`config.mk`:
```
export PLATFORM = asap7
export DESIGN_NAME = fetch_unit
export DESIGN_NICKNAME = d
export VERILOG_FILES = /design/src/rtl/fetch_pkg.sv /design/src/rtl/next_pc_calc.sv /design/src/rtl/fetch_unit.sv
export SDC_FILE = /design/constraint.sdc
export NUM_CORES = 1
export LEC_CHECK = 0
export BUFFER_PORTS_ARGS = -buffer_cell BUFx2_ASAP7_75t_R
export CORE_AREA = 1 1 9.8 10
export CORNER = BC
export CTS_CLUSTER_SIZE = 40
export DETAILED_ROUTE_END_ITERATION = 8
export DIE_AREA = 0 0 10.8 11
export HOLD_SLACK_MARGIN = 15.0
export MAX_ROUTING_LAYER = M5
export PLACE_DENSITY = 0.69
export SLEW_MARGIN = 15
export SYNTH_ARGS = -nofsm -noshare
export SYNTH_HDL_FRONTEND = slang
export SYNTH_SLANG_ARGS = --single-unit
```
`constraint.sdc`:
```
# times in ps, capacitances in fF
create_clock -name CLK -period 479 [get_ports CLK]
set_input_delay 95.8 -clock CLK [delete_from_list [all_inputs] [get_ports CLK]]
set_output_delay 95.8 -clock CLK [all_outputs]
set_load 2 [all_outputs]
```
`src/rtl/fetch_pkg.sv`:
```
// Shared types and sizing for the instruction-fetch stage.
package fetch_pkg;
  typedef enum logic [1:0] {IDLE, RUN, HALT, FAULT} fetch_state_t;

  localparam int PC_W       = 10;
  localparam int INSTR_W    = 9;
  localparam int IMEM_DEPTH = 1024;
  localparam int CNT_W      = 16;
  localparam int BR_OFS_MSB = 7;
endpackage

```
`src/rtl/next_pc_calc.sv`:
```
// Next-PC arithmetic: sequential or relative-branch target, with legal-range check.
module next_pc_calc #(
  parameter int PC_W       = fetch_pkg::PC_W,
  parameter int IMEM_DEPTH = fetch_pkg::IMEM_DEPTH,
  parameter int OFS_W      = fetch_pkg::BR_OFS_MSB + 1
) (
  input  logic [PC_W-1:0]  pc,
  input  logic [OFS_W-1:0] offset,
  input  logic             take_branch,
  output logic [PC_W-1:0]  next_pc,
  output logic             out_of_range
);
  // Two extra bits: one for sign, one so PC + offset cannot overflow silently.
  localparam int SUM_W = PC_W + 2;
  localparam logic signed [SUM_W-1:0] DEPTH_S = SUM_W'(IMEM_DEPTH);
  localparam logic signed [SUM_W-1:0] ONE_S   = SUM_W'(1);

  logic signed [SUM_W-1:0] pc_s;
  logic signed [SUM_W-1:0] step_s;
  logic signed [SUM_W-1:0] sum_s;

  always_comb begin
    pc_s   = signed'({2'b00, pc});
    step_s = take_branch ? signed'({{(SUM_W-OFS_W){offset[OFS_W-1]}}, offset}) : ONE_S;
    sum_s  = pc_s + step_s;
    next_pc      = sum_s[PC_W-1:0];
    out_of_range = sum_s[SUM_W-1] || (sum_s >= DEPTH_S);
  end
endmodule

```
`src/rtl/fetch_unit.sv`:
```
// Fetch stage: owns the PC, feeds the decoder, and sequences IDLE/RUN/HALT/FAULT.
//
//   state | meaning
//   IDLE  | waiting for START after reset
//   RUN   | one instruction fetched per cycle
//   HALT  | program finished, DONE held, START restarts
//   FAULT | PC left the legal range, only RESET exits
module fetch_unit #(
  parameter int PC_W       = fetch_pkg::PC_W,
  parameter int IMEM_DEPTH = fetch_pkg::IMEM_DEPTH,
  parameter int INSTR_W    = fetch_pkg::INSTR_W,
  parameter int CNT_W      = fetch_pkg::CNT_W
) (
  input  logic               CLK,
  input  logic               RESET,
  input  logic               START,
  input  logic [PC_W-1:0]    START_ADDR,
  input  logic               BRANCH_EN,
  input  logic               BRANCH_TAKEN,
  input  logic               HALT_REQ,
  input  logic [INSTR_W-1:0] INSTR_DATA,
  output logic [PC_W-1:0]    INSTR_ADDR,
  output logic [INSTR_W-1:0] INSTRUCTION,
  output logic               INSTR_VALID,
  output logic               DONE,
  output logic               FAULT,
  output logic [CNT_W-1:0]   CYCLE_COUNT
);
  import fetch_pkg::*;

  fetch_state_t     state_q, state_d;
  logic [PC_W-1:0]  pc_q, pc_d;
  logic             done_q, done_d;
  logic             fault_q, fault_d;
  logic [CNT_W-1:0] cnt_q, cnt_d;
  logic [CNT_W-1:0] cnt_sat;
  logic [PC_W-1:0]  next_pc;
  logic             out_of_range;

  assign INSTR_ADDR  = pc_q;
  assign INSTR_VALID = (state_q == RUN);
  assign INSTRUCTION = INSTR_VALID ? INSTR_DATA : '0;
  assign DONE        = done_q;
  assign FAULT       = fault_q;
  assign CYCLE_COUNT = cnt_q;

  assign cnt_sat = (cnt_q == {CNT_W{1'b1}}) ? cnt_q : cnt_q + 1'b1;

  next_pc_calc #(
    .PC_W       (PC_W),
    .IMEM_DEPTH (IMEM_DEPTH),
    .OFS_W      (BR_OFS_MSB + 1)
  ) u_next_pc (
    .pc           (pc_q),
    .offset       (INSTRUCTION[BR_OFS_MSB:0]),
    .take_branch  (BRANCH_EN && BRANCH_TAKEN),
    .next_pc      (next_pc),
    .out_of_range (out_of_range)
  );

  always_comb begin
    state_d = state_q;
    pc_d    = pc_q;
    done_d  = done_q;
    fault_d = fault_q;
    cnt_d   = cnt_q;
    case (state_q)
      IDLE: begin
        if (START) begin
          pc_d    = START_ADDR;
          cnt_d   = '0;
          state_d = RUN;
        end
      end
      RUN: begin
        cnt_d = cnt_sat;
        // HALT_REQ is checked first: BRANCH_EN may be X on a done instruction.
        if (HALT_REQ) begin
          done_d  = 1'b1;
          state_d = HALT;
        end else if (out_of_range) begin
          fault_d = 1'b1;
          state_d = fetch_pkg::FAULT;
        end else begin
          pc_d = next_pc;
        end
      end
      HALT: begin
        if (START) begin
          done_d  = 1'b0;
          pc_d    = START_ADDR;
          cnt_d   = '0;
          state_d = RUN;
        end
      end
      fetch_pkg::FAULT: fault_d = 1'b1;
      default: state_d = IDLE;
    endcase
  end

  always_ff @(posedge CLK) begin
    if (RESET) begin
      state_q <= IDLE;
      pc_q    <= '0;
      done_q  <= 1'b0;
      fault_q <= 1'b0;
      cnt_q   <= '0;
    end else begin
      state_q <= state_d;
      pc_q    <= pc_d;
      done_q  <= done_d;
      fault_q <= fault_d;
      cnt_q   <= cnt_d;
    end
  end
endmodule

```
==> After elaboration in Yosys (flattened, before gate mapping) <==
Index checks and enable logic that the tools add are counted.
{ "totals": {"mem_bits_rw": 0, "latch_bits": 0, "n_memories": 0, "ff_bits": 30, "inputBits": 25, "romBits": 0, "elab_cells": 51, "output_inout_bits": 38} }
{ "op_classes": {"add_sub_neg": 2, "shift": 0, "n_eq_ne": 12, "n_lt_le_gt_ge": 1, "reduce_logical": 12, "muxes": 19, "n_bitwise": 0, "n_mul": 0, "n_div": 0} }
{ "op_table": {"columns": ["op", "count"], "rows": [
  ["$mux W16", 2],
  ["$pmux W16 S2", 1],
  ["$mux W10", 3],
  ["$pmux W10 S2", 1],
  ["$add A16 B1 Y16 const B", 1],
  ["$eq A16 B16 Y1 const B", 1],
  ["$add A11 B12 Y12", 1],
  ["$ge A12 B12 Y1 const B", 1],
  ["$mux W12", 1],
  ["$reduce_and A3 Y1", 4],
  ["$ne A2 B2 Y1 const B", 5],
  ["$mux W9", 1],
  ["$mux W2", 3],
  ["$reduce_bool A2 Y1", 3],
  ["$eq A2 B2 Y1 const B", 2],
  ["$mux W1", 4],
  ["$ne A2 B1 Y1 const B", 2],
  ["$pmux W1 S2", 2],
  ["$pmux W2 S2", 1],
  ["$reduce_and A4 Y1", 1],
  ["$ne A3 B2 Y1 const B", 1],
  ["$eq A2 B1 Y1 const B", 1],
  ["$logic_not A2 Y1", 1],
  ["$reduce_or A2 Y1", 1],
  ["2 further kinds", 2]
]} }

==> Depth between registers and ports, before layout <==
Gate-level depths: netlist (run 1).
{ "logic_depth": {"ltp_word": 9, "mapped_depth": 13} }

==> Cells and area by module <==
From an unflattened synthesis (run 1), not the netlist that was laid out.
{ "unflattened": {"hier_cells": 293, "hier_area_um2": 33.694} }
{ "modules_own_cells": {"columns": ["mod", "area_each_um2", "instances", "seq_area_each_um2", "cells_per_inst"], "rows": [
  ["fetch_unit", 24.757, 1, 8.748, 212],
  ["next_pc_calc", 8.938, 1, 0.000, 81]
]} }

==> Worst setup path before layout (run 1) <==
OpenSTA, ideal clock, no wires.
{ "synth_path": {"kind": "input-to-reg", "startpoint": "input BRANCH_EN", "endpoint": "register pc_q[9] (netlist: INSTR_ADDR[9])", "stages": 13, "t_arrival_ps": 378.1, "path_slack_ps": 91.8, "required_ps": 470.0, "path_cell_list": "AND2x2 -> OA31x2 -> OR2x2 -> FAx1 -> AND5x1 -> OR4x1 -> AO32x1 -> OA211x2 -> AO211x2 -> OA31x2 -> BUFx3 -> AO21x1 -> OR3x1"} }
{ "synth_between": {"elab_chain_len": 7, "elab_cells_between_ends": 10, "classes_between": "add/sub (1); order compare (1); eq/ne (1); mux (4); reduce/logical (3)"} }
{ "synth_lines": {"columns": ["element", "line_no", "rtl"], "rows": [
  ["start, declared", "fetch_unit.sv:18", "input logic BRANCH_EN,"],
  ["$logic_and A1 B1 Y1 (*)", "fetch_unit.sv:56", ".take_branch (BRANCH_EN && BRANCH_TAKEN),"],
  ["$mux W12 (*)", "next_pc_calc.sv:24", "step_s = take_branch ? signed'({{(SUM_W-OFS_W){offset[OFS_W-1]}}, offset}) : ONE_S;"],
  ["$add A11 B12 Y12 (*)", "next_pc_calc.sv:25", "sum_s = pc_s + step_s;"],
  ["$ge A12 B12 Y1", "next_pc_calc.sv:27", "out_of_range = sum_s[SUM_W-1] || (sum_s >= DEPTH_S);"],
  ["$logic_or A1 B1 Y1", "next_pc_calc.sv:27", null],
  ["$ne A2 B2 Y1 (no source line)", null, null],
  ["$reduce_and A4 Y1 (no source line)", null, null],
  ["end signal, assigned", "fetch_unit.sv:110", "pc_q <= pc_d;"],
  ["end, declared", "fetch_unit.sv:32", "logic [PC_W-1:0] pc_q, pc_d;"]
]} }
Every way passes the cells marked *; elsewhere a longest branch is shown, timed or not. The select of a mux whose other input is x is not followed.
A chain may end at the register's enable or synchronous reset.

==> Worst setup path in the final report (run 1) <==
{ "layout_path": {"startpoint": "register state_q[1]", "endpoint": "register pc_q[9] (netlist: INSTR_ADDR[9])"} }
{ "layout_between": {"elab_chain_len": 8, "elab_cells_between_ends": 17, "classes_between": "add/sub (1); order compare (1); eq/ne (5); mux (5); reduce/logical (5)"} }
{ "layout_lines": {"columns": ["element", "line_no", "rtl"], "rows": [
  ["start, declared", "fetch_unit.sv:31", "fetch_state_t state_q, state_d;"],
  ["start signal, assigned", "fetch_unit.sv:109", "state_q <= state_d;"],
  ["$eq A2 B1 Y1", "fetch_unit.sv:41, fetch_unit.sv:67", null],
  ["$mux W9", "fetch_unit.sv:42", "assign INSTRUCTION = INSTR_VALID ? INSTR_DATA : '0;"],
  ["$mux W12", "next_pc_calc.sv:24", null],
  ["$add A11 B12 Y12", "next_pc_calc.sv:25", null],
  ["$ge A12 B12 Y1", "next_pc_calc.sv:27", null],
  ["$logic_or A1 B1 Y1", "next_pc_calc.sv:27", null],
  ["$ne A2 B2 Y1 (no source line)", null, null],
  ["$reduce_and A4 Y1 (no source line)", null, null]
]} }
Several ways; a longest one is shown, not always the timed one. The select of a mux whose other input is x is not followed.

==> results of run 1 <==
## kinds of logic after synthesis
kind of cell,Yosys count,share of synthesized area (%)
simple gates,114,31.94
compound gates,77,26.31
buf+inv,64,10.23
flops,30,25.80
xor+xnor,10,4.729
fa+ha+maj,2,0.9888
## path summary, 6_finish.rpt
kind | startpoint | to | slack (ps) | depth (start not counted)
setup / recovery | state_q[1] | INSTR_ADDR[9] | 84 | 13
hold / removal | DONE | DONE | 48 | 3
setup reg to reg | state_q[1] | INSTR_ADDR[9] | 84 | 13
hold reg to reg | DONE | DONE | 48 | 3
## area by class of cell
class	instances	area, um^2
well taps	66	1.925
inverters	48	2.129
multi-input cells	203	21.70
repair buffers	64	4.695
flip-flops and latches	30	8.748
fillers	452	37.97
clock buffers	8	0.7873
## worst reg2reg max path: cells and delay by family, from the launching register on
kind / cells / stage delay [ps]
buffers and inverters: 2 / 62
flip-flops: 1 / 37
adder cells (fa/ha/maj): 1 / 20
AO/OA/AOI/OAI: 6 / 179
AND/OR/NAND/NOR: 4 / 97
## Yosys cell counts, drive strengths merged
cell type,n
AOI22,1
XNOR2,9
OR3,9
NAND3,1
OA31,3
OA21,12
AND5,3
DFFHQN,30
AND4,9
INV,48
NAND2,18
AND3,27
FA,1
NOR2,13
AOI21,4
XOR2,1
AOI211,3
OR2,7
OR4,12
AO22,1
OA22,1
OR5,2
MAJ,1
BUF,16
AO221,1
AND2,12
AO21,22
OA211,8
AO211,1
AO32,11
NOR3,1
OA33,1
OAI21,7
OAI22,1
## stage by stage
step	total power, mW	utilization, %	area (um^2)	instances
3_3_place_gp	0.1840	50.28	39.19	411
2_1_floorplan	0.1701	-	33.91	297
6_report	0.2504	51.29	39.98	419
4_1_cts	0.2522	51.29	39.98	419
5_1_grt	0.2587	51.29	39.98	419
3_5_place_dp	0.1845	50.28	39.19	411
## routing by layer
layer | track usage [%] | vias up | wire (um)
M1 | - | 1153 | -
M2 | 18.63 | 1542 | 318
M3 | 15.68 | 134 | 366
M4 | 2.207 | 27 | 65
M5 | 1.784 | 0 | 17
M6 | - | 0 | 0
M7 | - | - | 0
## state kept, by name (all words and copies together), names as in the netlist
name / cells
DONE: 1
FAULT: 1
INSTR_ADDR: 10
state_q: 2
CYCLE_COUNT: 16
## power groups by stage
stage / logic, mW / clock network [mW] / registers [mW]
2_1_floorplan: 0.0615 / 0 / 0.109
3_3_place_gp: 0.0742 / 0 / 0.110
3_5_place_dp: 0.0745 / 0 / 0.110
4_1_cts: 0.0748 / 0.0712 / 0.106
5_1_grt: 0.0782 / 0.0739 / 0.107
6_report: 0.0744 / 0.0698 / 0.106
==> summary by stage, run 1 <==
STA
The final count of pins violating max slew is 0. The clock period could shrink to 395.2 ps. The worst-margin pin slew is 142.8 ps. The post-route fraction of the period consumed by the critical path is 82.50%. The relative slew slack is 55.39%. In the post-route analysis, the smallest setup slack over all paths is 83.81 ps. Final hold analysis gives a worst-case slack of 48.16 ps.

Setup violations remaining at the end of the flow were counted as 0. Based on the critical path, the design can be clocked at up to 2530 MHz. Setup repair after global routing left no endpoint under its margin. The total negative setup slack is 0 ps.

The final-report hold violation count is 0. On the final layout, the worst clock skew is 3.024 ps.

Power
Per report_power, the combinational group accounts for 29.7% of the total. The worst voltage drop across the vdd grid is 1.359 mV. The switching portion of total power is 31.71%. For this design the total switching power over the nets is 79.40 uW. The clock network fraction of design power is 27.9%.

Of the total power, registers draw 42.4%. The power per unit of standard cell area is 6264 nW/um^2. Cell internal power was estimated by the tool at 171.0 uW. Summed over all cells, the static leakage comes to 25.37 nW.

Critical path
The element type at the critical path end is a flop. The number of buffers and inverters on the critical path is 2. The category of the critical setup timing path is flop to flop. The cell with the largest stage delay on the worst path is OA31x2_ASAP7_75t_R.

In this run the worst path has a maximum fanout of 21. The category of cells accounting for the largest share of critical-path delay is compound AO/OA/AOI/OAI gates. The most numerous cell type found on the critical path is OA31x2_ASAP7_75t_R. The startpoint type of the worst setup path is a flop. The critical path goes through BUFx3 > INVx1 > OA31x2 > OR2x2 > FAx1 > AND5x1 > OR4x1 > AO32x1 > OA211x2 > AO211x2 > OA31x2 > AO21x1 > OR3x1. Data arrives at the worst endpoint at 431 ps. The required time at the worst-slack endpoint is 515 ps. On the worst path, the slowest cell contributes a delay of 41 ps.

Cells and area
Of the cells placed in the final design, the portion with a size suffix greater than 1 is 39.38%. The net count reported at finish is 378. The total inserted antenna cells is 0.

From synthesis to final layout, the design area changed by 17.89%. The commonest non-fill, non-tap cell in the layout is BUFx2_ASAP7_75t_R. The library cells used most frequently in the layout, excluding fill and tap cells, are BUFx2_ASAP7_75t_R, INVx1_ASAP7_75t_R, DFFHQNx1_ASAP7_75t_R, AND3x1_ASAP7_75t_R, AO21x1_ASAP7_75t_R.

Clock network
The clock sink count is 30. The CTS tree is done. For this design, the CTS-stage hold fixing added 0 buffers.

The number of H-tree levels is 2. The number of post-CTS setup repair buffers is 0. The post-CTS resize count is 0. Clock tree synthesis inserted a total of 5 buffers. The latest clock arrival within the worst-skew pair is 37 ps. CTS placed an instance of BUFx2_ASAP7_75t_R at the clock tree root. The worst-case clock buffer depth is 2.

The clock-pin transition on the worst setup and hold timing paths is 22 ps.

Routing
Across all layers, the routed design uses 2856 vias. The number of vias per cell is 6.816. The first routing iteration left 63 violations. The wire length reported by the detailed router is 767 um. The average routed wire per standard cell is 1.831 um. After detailed routing, the number of remaining DRC violations is 0. The final antenna-violating net count is 0. Before antenna repair, the detailed router went through 3 iterations.

Global routing
The via count of the first global-routing pass came to 2745. The maximum number of pins on one net before global-route repair is 31. The total overflow left after global routing is 0. The first global-routing pass estimated 1.237 mm of wire. The total global routing track utilization is 10.26%.

Logic synthesis
When the netlist entered floorplanning its net count stood at 323. The average instance in the mapped netlist occupies 0.1142 um^2. In this run, distinct cell masters in the synthesized netlist total 44. Yosys attributes the largest share of cell area to DFFHQNx1_ASAP7_75t_R, AND3x1_ASAP7_75t_R, INVx1_ASAP7_75t_R, AO21x1_ASAP7_75t_R, NAND2x1_ASAP7_75t_R. For this run, the register share of the synthesized area comes to 25.80%. The synthesis warning total is 1. In the synthesized netlist, the number of instances is 297. Of all cell types, the one taking the most synthesized area is DFFHQNx1_ASAP7_75t_R. Counting flops and latches in the post-synthesis netlist gives 30. The post-synthesis cell area is 33.91 um^2. Summed over its instances, the top area cell type makes up 25.80% of the synthesized netlist area.

Min path
The worst hold path belongs to the class flop to flop.

Floorplanning
The floorplan step defined a die boundary enclosing 118.8 um^2. The floorplan step set the die height to 11 um. The number of ports placed on the die boundary is 63.

The initialized floorplan defines 33 standard-cell rows. Once the floorplan was initialized, standard cells occupied 43.51% of the core. After floorplanning, the core was sized to cover 77.94 um^2. In this run the horizontal extent of the chip is 10.80 um.

Placement
The wire-length estimate of the detail-placed layout is 564.7 um. Prior to clock tree synthesis, the placed netlist has a worst setup slack of 55.57 ps. Buffers placed on the I/O ports in this run total 62. The congestion estimate from routability-driven global placement came to 0.5927.

Flow run
Max-cap violations in this run came to 0.

Outcome
The run finished with clean final reports.
Note: power is estimated with default switching activity, not from simulation.
==> inputs of run 2 (changes only) <==
- ABC_AREA: unset -> 1
- CORE_AREA: 1 1 9.8 10 -> 1 1 10.7 10.9
- DIE_AREA: 0 0 10.8 11 -> 0 0 11.7 11.9
- PLACE_DENSITY: 0.69 -> 0.67
- clock period: 479 -> 407 ps (I/O delays scaled with it)
==> summary by stage, run 2 <==
Outcome
The run finished with clean final reports.

Cells and area
The cell area after layout is 47.43 um^2 (+19%). The total inserted antenna cells was 0 (unchanged). The commonest non-fill, non-tap cell in the layout is BUFx2_ASAP7_75t_R. The post-layout utilization of the core came to 50.48% (-0.81 points). The flip-flop count of the largest register after layout is 16 (unchanged). The net count reported at finish was 435 (+15%). The final cell count without fillers is 482 (+15%). The fraction of final layout cells with drive strength greater than 1 is 32.44% (-6.9 points).

The relative area change from synthesis to final layout is 16.01%. In the layout the commonest cells are BUFx2_ASAP7_75t_R, INVx1_ASAP7_75t_R, NAND2x1_ASAP7_75t_R, AOI21x1_ASAP7_75t_R.

Clock network
The latest clock arrival within the worst-skew pair is 37 ps (about the same). The number of clock buffers inserted by TritonCTS came to 5 (unchanged). TritonCTS built the clock tree. The total of hold buffers inserted after clock tree synthesis came to 0 (unchanged). The post-CTS resize count is 0 (unchanged). The clock sink count came to 30 (unchanged). The worst-case clock buffer depth was 2 (unchanged). Clock tree synthesis selected as its root buffer the cell BUFx2_ASAP7_75t_R. The number of H-tree levels is 2 (unchanged). The clock-pin transition on the worst setup and hold timing paths is 23 ps (about the same).

The number of post-CTS setup repair buffers is 0 (unchanged).

Floorplanning
The overall die height is 11.90 um (+8.2%). The initial standard-cell utilization of the core is 43.51% (about the same). The die extent in x was 11.70 um (+8.3%). The number of core rows is 36 (+9.1%). The die outline area came to 139.2 um^2 (+17%).

The core area is 93.95 um^2 (+21%). The number of ports placed on the die boundary is 63 (unchanged).

Logic synthesis
The most common cell in the synthesized netlist is INVx1_ASAP7_75t_R. After synthesis, the most frequently instantiated cells are INVx1_ASAP7_75t_R, NAND2x1_ASAP7_75t_R, AOI21x1_ASAP7_75t_R, NOR2x1_ASAP7_75t_R, OAI21x1_ASAP7_75t_R. The synthesized area divided by synthesized cell count is 0.1178 um^2 (+3.2%). The number of nets produced by synthesis is 373 (+15%). The share of async-settable or async-resettable flops after synthesis was 0% (unchanged). For this run, the leading register cell type out of synthesis is DFFHQNx1_ASAP7_75t_R.

The synthesis warning total was 1 (unchanged). The post-synthesis cell area came to 40.88 um^2 (+21%). Yosys attributes the largest share of cell area to DFFHQNx1_ASAP7_75t_R, AOI21x1_ASAP7_75t_R, OAI21x1_ASAP7_75t_R, NAND3x1_ASAP7_75t_R, NAND2x1_ASAP7_75t_R. The synthesized instance count is 347 (+17%). The library cell with the largest summed area after synthesis is DFFHQNx1_ASAP7_75t_R. The unique cell type count in the Yosys netlist is 31 (-30%). The share of the yosys chip area belonging to registers was 21.40% (-4.4 points). The top cell type's share of synthesized area is 21.40% (-4.4 points). The number of register bits inferred by synthesis is 30 (unchanged).

STA
The total negative setup slack is 0 ps (unchanged). The final count of pins violating max slew was 0 (unchanged). The count of final setup violators is 0 (unchanged). The post-route fraction of the period consumed by the critical path is 85.99% (+3.5 points).

The relative slew slack is 53.51% (-1.9 points). The worst-margin pin slew is 148.8 ps (+6.000 ps). The final-report hold violation count was 0 (unchanged). The highest achievable clock rate is 2857 MHz (+13%). The final critical delay including setup and external delays is 350.0 ps (-45.23 ps). Setup repair after global routing left no endpoint under its margin. The setup clock skew after layout is 3.584 ps (+0.5600 ps).

Critical path
The setup path with the least slack is of type flop to flop. The required time at the worst-slack endpoint is 432 ps (-83 ps). The most critical setup path has its startpoint at state_q[0]. The worst setup slack for register-to-register paths came to 57 ps (-27 ps). STA classifies the critical path endpoint as a flop. The critical path data arrival time is 375 ps (-57 ps). The maximum net fanout on the critical path is 11 (-48%). The capture point of the worst reg-to-reg path is INSTR_ADDR[2]. The start of the worst register-to-register path is state_q[0]. The startpoint type of the worst setup path is a flop. The cell depth of the worst flop-to-flop path was 15 (+2).

Flow run
The count of maximum capacitance violations is 0 (unchanged).

Routing
The number of vias per cell is 6.120 (-10%). The violation count after the first detailed-routing iteration is 50 (-21%). The overall via count from detail_route came to 2950 (+3.3%). The number of DRC violations after detailed routing was 0 (unchanged). The wire length reported by the detailed router is 812 um (+5.9%). The length of the first detailed-routing pass in iterations is 5 (+2). The final antenna-violating net count is 0 (unchanged). The average routed wire per standard cell is 1.685 um (-8.0%).

Placement
The global placer's final weighted congestion was 0.5927 (unchanged). The detailed placer's ending HPWL was 670.8 um (+19%). The count of input and output buffers was 62 (unchanged). The placed standard-cell area is 46.64 um^2 (+19%). The total instance count after detailed placement is 474 (+15%).

Min path
The worst hold path terminates at CYCLE_COUNT[14]. In this run the worst hold path is classified as flop to flop. The number of cells on the worst hold path was 1 (-2). The source of the worst hold timing path is CYCLE_COUNT[14].

Global routing
The total global routing track utilization is 9.646% (-0.61 points). The wire length of the first global-routing pass is 1.342 mm (+8.5%). The via count of the first global-routing pass was 2953 (+7.6%).

The leftover overflow at the end of global routing is 0 (unchanged). The maximum number of pins on one net before global-route repair is 28 (-9.7%).

Power
The final total power is 348.5 uW (+39%). The worst voltage drop across the vdd grid came to 2.410 mV (+77%). The power per unit of standard cell area is 7347 nW/um^2 (+17%). The leakage power of the design is 29.01 nW (+14%).
run 2: changes by cell type after synthesis, moves of 11 or more:
cell                 change
NOR2x1_ASAP7_75t_R      +18
NAND3x1_ASAP7_75t_R     +20
XOR2x2_ASAP7_75t_R      +15
OAI21x1_ASAP7_75t_R     +24
AO32x1_ASAP7_75t_R      -11
NAND2x1_ASAP7_75t_R     +20
AOI21x1_ASAP7_75t_R     +31
AND3x1_ASAP7_75t_R      -21
run 2: per-stage QoR:
step | hold slack [ps] | worst slack [ps]
after floorplan | 35.14 | 95.55
after global placement | 36.10 | 48.74
after detailed placement | 36.31 | 43.81
after CTS | 36.69 | 58.02
after global routing | 37.42 | 42.19
final | 36.68 | 57.03
run 2: worst max path at each step:
stage | to | slack (ps) | cells past startpoint
2_1_floorplan | INSTR_ADDR[9] | 96 | 14
3_3_place_gp | INSTR_ADDR[9] | 49 | 15
3_5_place_dp | INSTR_ADDR[9] | 44 | 15
4_1_cts | INSTR_ADDR[2] | 58 | 15
5_1_grt | INSTR_ADDR[3] | 42 | 15
6_report | INSTR_ADDR[2] | 57 | 15
run 2: worst max-delay path, cell delays in order (launching register included):
cell                  delay [ps]
DFFHQNx1_ASAP7_75t_R          60
INVx4_ASAP7_75t_R             19
NAND2x2_ASAP7_75t_R           32
BUFx3_ASAP7_75t_R             26
NOR3x1_ASAP7_75t_R            14
XOR2x2_ASAP7_75t_R            32
INVx1_ASAP7_75t_R             12
NAND2x1_ASAP7_75t_R           19
INVx1_ASAP7_75t_R             10
NAND2x1_ASAP7_75t_R           12
AOI21x1_ASAP7_75t_R            8
OAI21x1_ASAP7_75t_R           14
NAND2x1_ASAP7_75t_R            9
AOI21x1_ASAP7_75t_R           39
NAND2x1_ASAP7_75t_R           15
AOI21x1_ASAP7_75t_R           11
run 2: cell type report:
class                           count  area (um^2)
Fill cell                         555        46.52
Inverter                           59        2.756
Timing Repair Buffer               68        5.045
Sequential cell                    30        8.748
Tap cell                           72        2.100
Clock buffer                        8       0.7873
Multi-Input combinational cell    245        27.99
run 2: kinds of logic after synthesis:
logic type / count (synthesis) / share of synthesized area [%]
simple gates: 128 / 34.56
flops: 30 / 21.40
xor+xnor: 17 / 6.669
fa+ha+maj: 3 / 1.141
compound gates: 97 / 26.11
buf+inv: 72 / 10.13
run 2: where the power goes:
part           switching (mW)  leakage [nW]  internal [mW]  total, mW
logic                  0.0869          23.5         0.0531      0.140
clock network          0.0396         0.576         0.0420     0.0815
registers             0.00674          4.91          0.120      0.127
total                   0.133          29.0          0.215      0.348
run 2: metal layers:
layer	global-route usage (%)	vias up	part of all wire [%]	wire length (um)
M7	-	-	0	0
M6	-	0	0	0
M5	2.438	0	4.7	38
M4	1.446	40	6.3	51
M3	15.56	133	49	401
M2	16.40	1550	40	321
M1	-	1227	-	-
==> inputs of run 3 (changes only) <==
- CORE_AREA: 1 1 10.7 10.9 -> 1 1 13.5 8.7
- DIE_AREA: 0 0 11.7 11.9 -> 0 0 14.5 9.7
==> summary by stage, run 3 (same netlist as run 2, synthesis figures left out) <==
Cells and area
Leaving out fill and tap cells, the most frequent cells in the layout are BUFx2_ASAP7_75t_R, INVx1_ASAP7_75t_R, NAND2x1_ASAP7_75t_R, AOI21x1_ASAP7_75t_R. The total inserted antenna cells is 0 (unchanged). The post-layout utilization of the core is 50.17% (-0.31 points).

The final cell count without fillers came to 467 (-3.1%). The commonest non-fill, non-tap cell in the layout is BUFx2_ASAP7_75t_R. Compared with the post-synthesis result, the final layout area differs by 15.73%. The flip-flop count of the largest register after layout came to 16 (unchanged). The cell area after layout came to 47.31 um^2 (-0.25%).

The fraction of final layout cells with drive strength greater than 1 is 32.60% (+0.16 points). The net count reported at finish is 436 (+0.23%).

Outcome
The flow ran to the end, and the final reports show no timing, DRC or antenna violations.

Clock network
The number of clock buffers inserted by TritonCTS is 5 (unchanged). The clock-pin transition on the worst setup and hold timing paths is 15 ps (-8 ps). Clock tree synthesis selected as its root buffer the cell BUFx4_ASAP7_75t_R. The clock sink count was 30 (unchanged). The CTS tree is done. The number of H-tree levels is 2 (unchanged). The latest clock arrival within the worst-skew pair is 41 ps (+3 ps).

The post-CTS resize count is 0 (unchanged). The total of hold buffers inserted after clock tree synthesis is 0 (unchanged). The number of post-CTS setup repair buffers was 0 (unchanged).

The worst-case clock buffer depth is 2 (unchanged).

Global routing
The wire length of the first global-routing pass is 1.371 mm (+2.2%). The via count of the first global-routing pass was 2720 (-7.9%). The leftover overflow at the end of global routing is 0 (unchanged). The total global routing track utilization came to 9.923% (+0.28 points). The maximum number of pins on one net before global-route repair is 28 (unchanged).

STA
The relative slew slack is 52.42% (-1.1 points). The post-route fraction of the period consumed by the critical path came to 86.62% (+0.64 points). Setup repair after global routing left no endpoint under its margin. The count of final setup violators is 0 (unchanged). The final setup slack of the worst path came to 54.44 ps (-2.589 ps).

The final count of pins violating max slew is 0 (unchanged). The final-report hold violation count is 0 (unchanged). The setup clock skew after layout was 2.317 ps (-1.267 ps). The total negative setup slack is 0 ps (unchanged).

The tightest hold margin is 36.39 ps (-0.2986 ps). The worst-margin pin slew is 152.3 ps (+3.488 ps). The highest achievable clock rate is 2836 MHz (-0.73%). The final critical delay including setup and external delays is 352.6 ps (+2.589 ps).

Routing
The violation count after the first detailed-routing iteration came to 40 (-20%). The length of the first detailed-routing pass in iterations came to 4 (-1). The final antenna-violating net count is 0 (unchanged). The average routed wire per standard cell is 1.859 um (+10%). The number of vias per cell was 6.396 (+4.5%). The M4 wire length is 81 um (+59%). The wire length on M3 is 346 um (-14%). The number of DRC violations after detailed routing came to 0 (unchanged). The detailed-routing wirelength on M2 is 418 um (+30%). The overall via count from detail_route is 2987 (+1.3%).

In this run the top signal layer used is M5. The wire length reported by the detailed router was 868 um (+6.9%).

Floorplanning
The number of ports placed on the die boundary came to 63 (unchanged). The number of core rows is 28 (-22%). The die extent in x came to 14.50 um (+24%).

The initial standard-cell utilization of the core is 43.35% (-0.16 points). The die outline area came to 140.7 um^2 (+1.0%). The overall die height came to 9.700 um (-18%). The core area was 94.30 um^2 (+0.37%).

Power
The final total power was 366.9 uW (+5.3%). The worst voltage drop across the vdd grid was 1.813 mV (-25%). The power per unit of standard cell area was 7755 nW/um^2 (+5.6%). The leakage power of the design came to 29.42 nW (+1.4%).

Placement
The global placer's final weighted congestion is 0.5720 (-3.5%). The detailed placer's ending HPWL is 709 um (+5.7%). The worst setup slack before clock tree synthesis is 48.01 ps (+4.199 ps). The placed standard-cell area is 46.38 um^2 (-0.56%). The total instance count after detailed placement is 459 (-3.2%). The count of input and output buffers is 62 (unchanged).

Critical path
The setup path with the least slack is of type flop to flop. The required time at the worst-slack endpoint was 435 ps (+3 ps). The element type at the critical path end is a flop. The maximum net fanout on the critical path was 14 (+3).

The critical path buffer and inverter count was 5 (+1). The critical path's most frequent cell is NAND2x1_ASAP7_75t_R. The startpoint type of the worst setup path is a flop. The slowest stage of the critical path is the DFFHQNx1_ASAP7_75t_R cell. The critical path data arrival time is 380 ps (+5 ps).

The maximum single-stage delay on the critical path is 58 ps (-2 ps). Walking the worst path, the cells encountered are INVx4 > NAND2x2 > BUFx6f > NOR3x1 > XOR2x2 > INVx1 > NAND2x1 > INVx1 > NAND2x1 > AOI21x1 > OAI21x1 > NAND2x1 > AOI21x1 > BUFx3 > NAND2x1 > AOI21x1. The category of cells accounting for the largest share of critical-path delay is simple AND/OR/NAND/NOR gates.

Min path
The path class of the tightest hold or removal check is flop to flop.

Flow run
The count of maximum capacitance violations came to 0 (unchanged).
run 3: changes by cell type in the layout (fill, tap and decap cells not counted):
cell / before / now
BUFx6f_ASAP7_75t_R: 0 / 2
BUFx2_ASAP7_75t_R: 68 / 63
BUFx4_ASAP7_75t_R: 0 / 5
BUFx3_ASAP7_75t_R: 6 / 5
run 3: where the power goes:
part / switching, mW / internal (mW)
Clock: 0.0416 / 0.0549
Sequential: 0.00715 / 0.121
Combinational: 0.0875 / 0.0550
Total: 0.136 / 0.231
run 3: layer usage:
| layer | track usage [%] | vias to the layer above |
|---|---|---|
| M7 | - | - |
| M6 | - | 0 |
| M5 | 1.793 | 0 |
| M4 | 3.172 | 46 |
| M3 | 11.98 | 154 |
| M2 | 20.69 | 1558 |
| M1 | - | 1229 |
run 3: layout make-up:
class / instances / area, um^2
fill: 523 / 46.99
multi-input combinational: 245 / 27.99
inverter: 59 / 2.756
clock buffer: 8 / 0.9331
tap: 56 / 1.633
timing repair buffer: 69 / 5.249
sequential: 30 / 8.748
run 3: worst paths after layout:
kind | start | endpoint | slack [ps] | depth (start not counted)
worst max-delay path | state_q[0] | INSTR_ADDR[5] | 54 | 16
worst min-delay path | CYCLE_COUNT[14] | CYCLE_COUNT[14] | 36 | 1
worst max register to register | state_q[0] | INSTR_ADDR[5] | 54 | 16
worst min register to register | CYCLE_COUNT[14] | CYCLE_COUNT[14] | 36 | 1
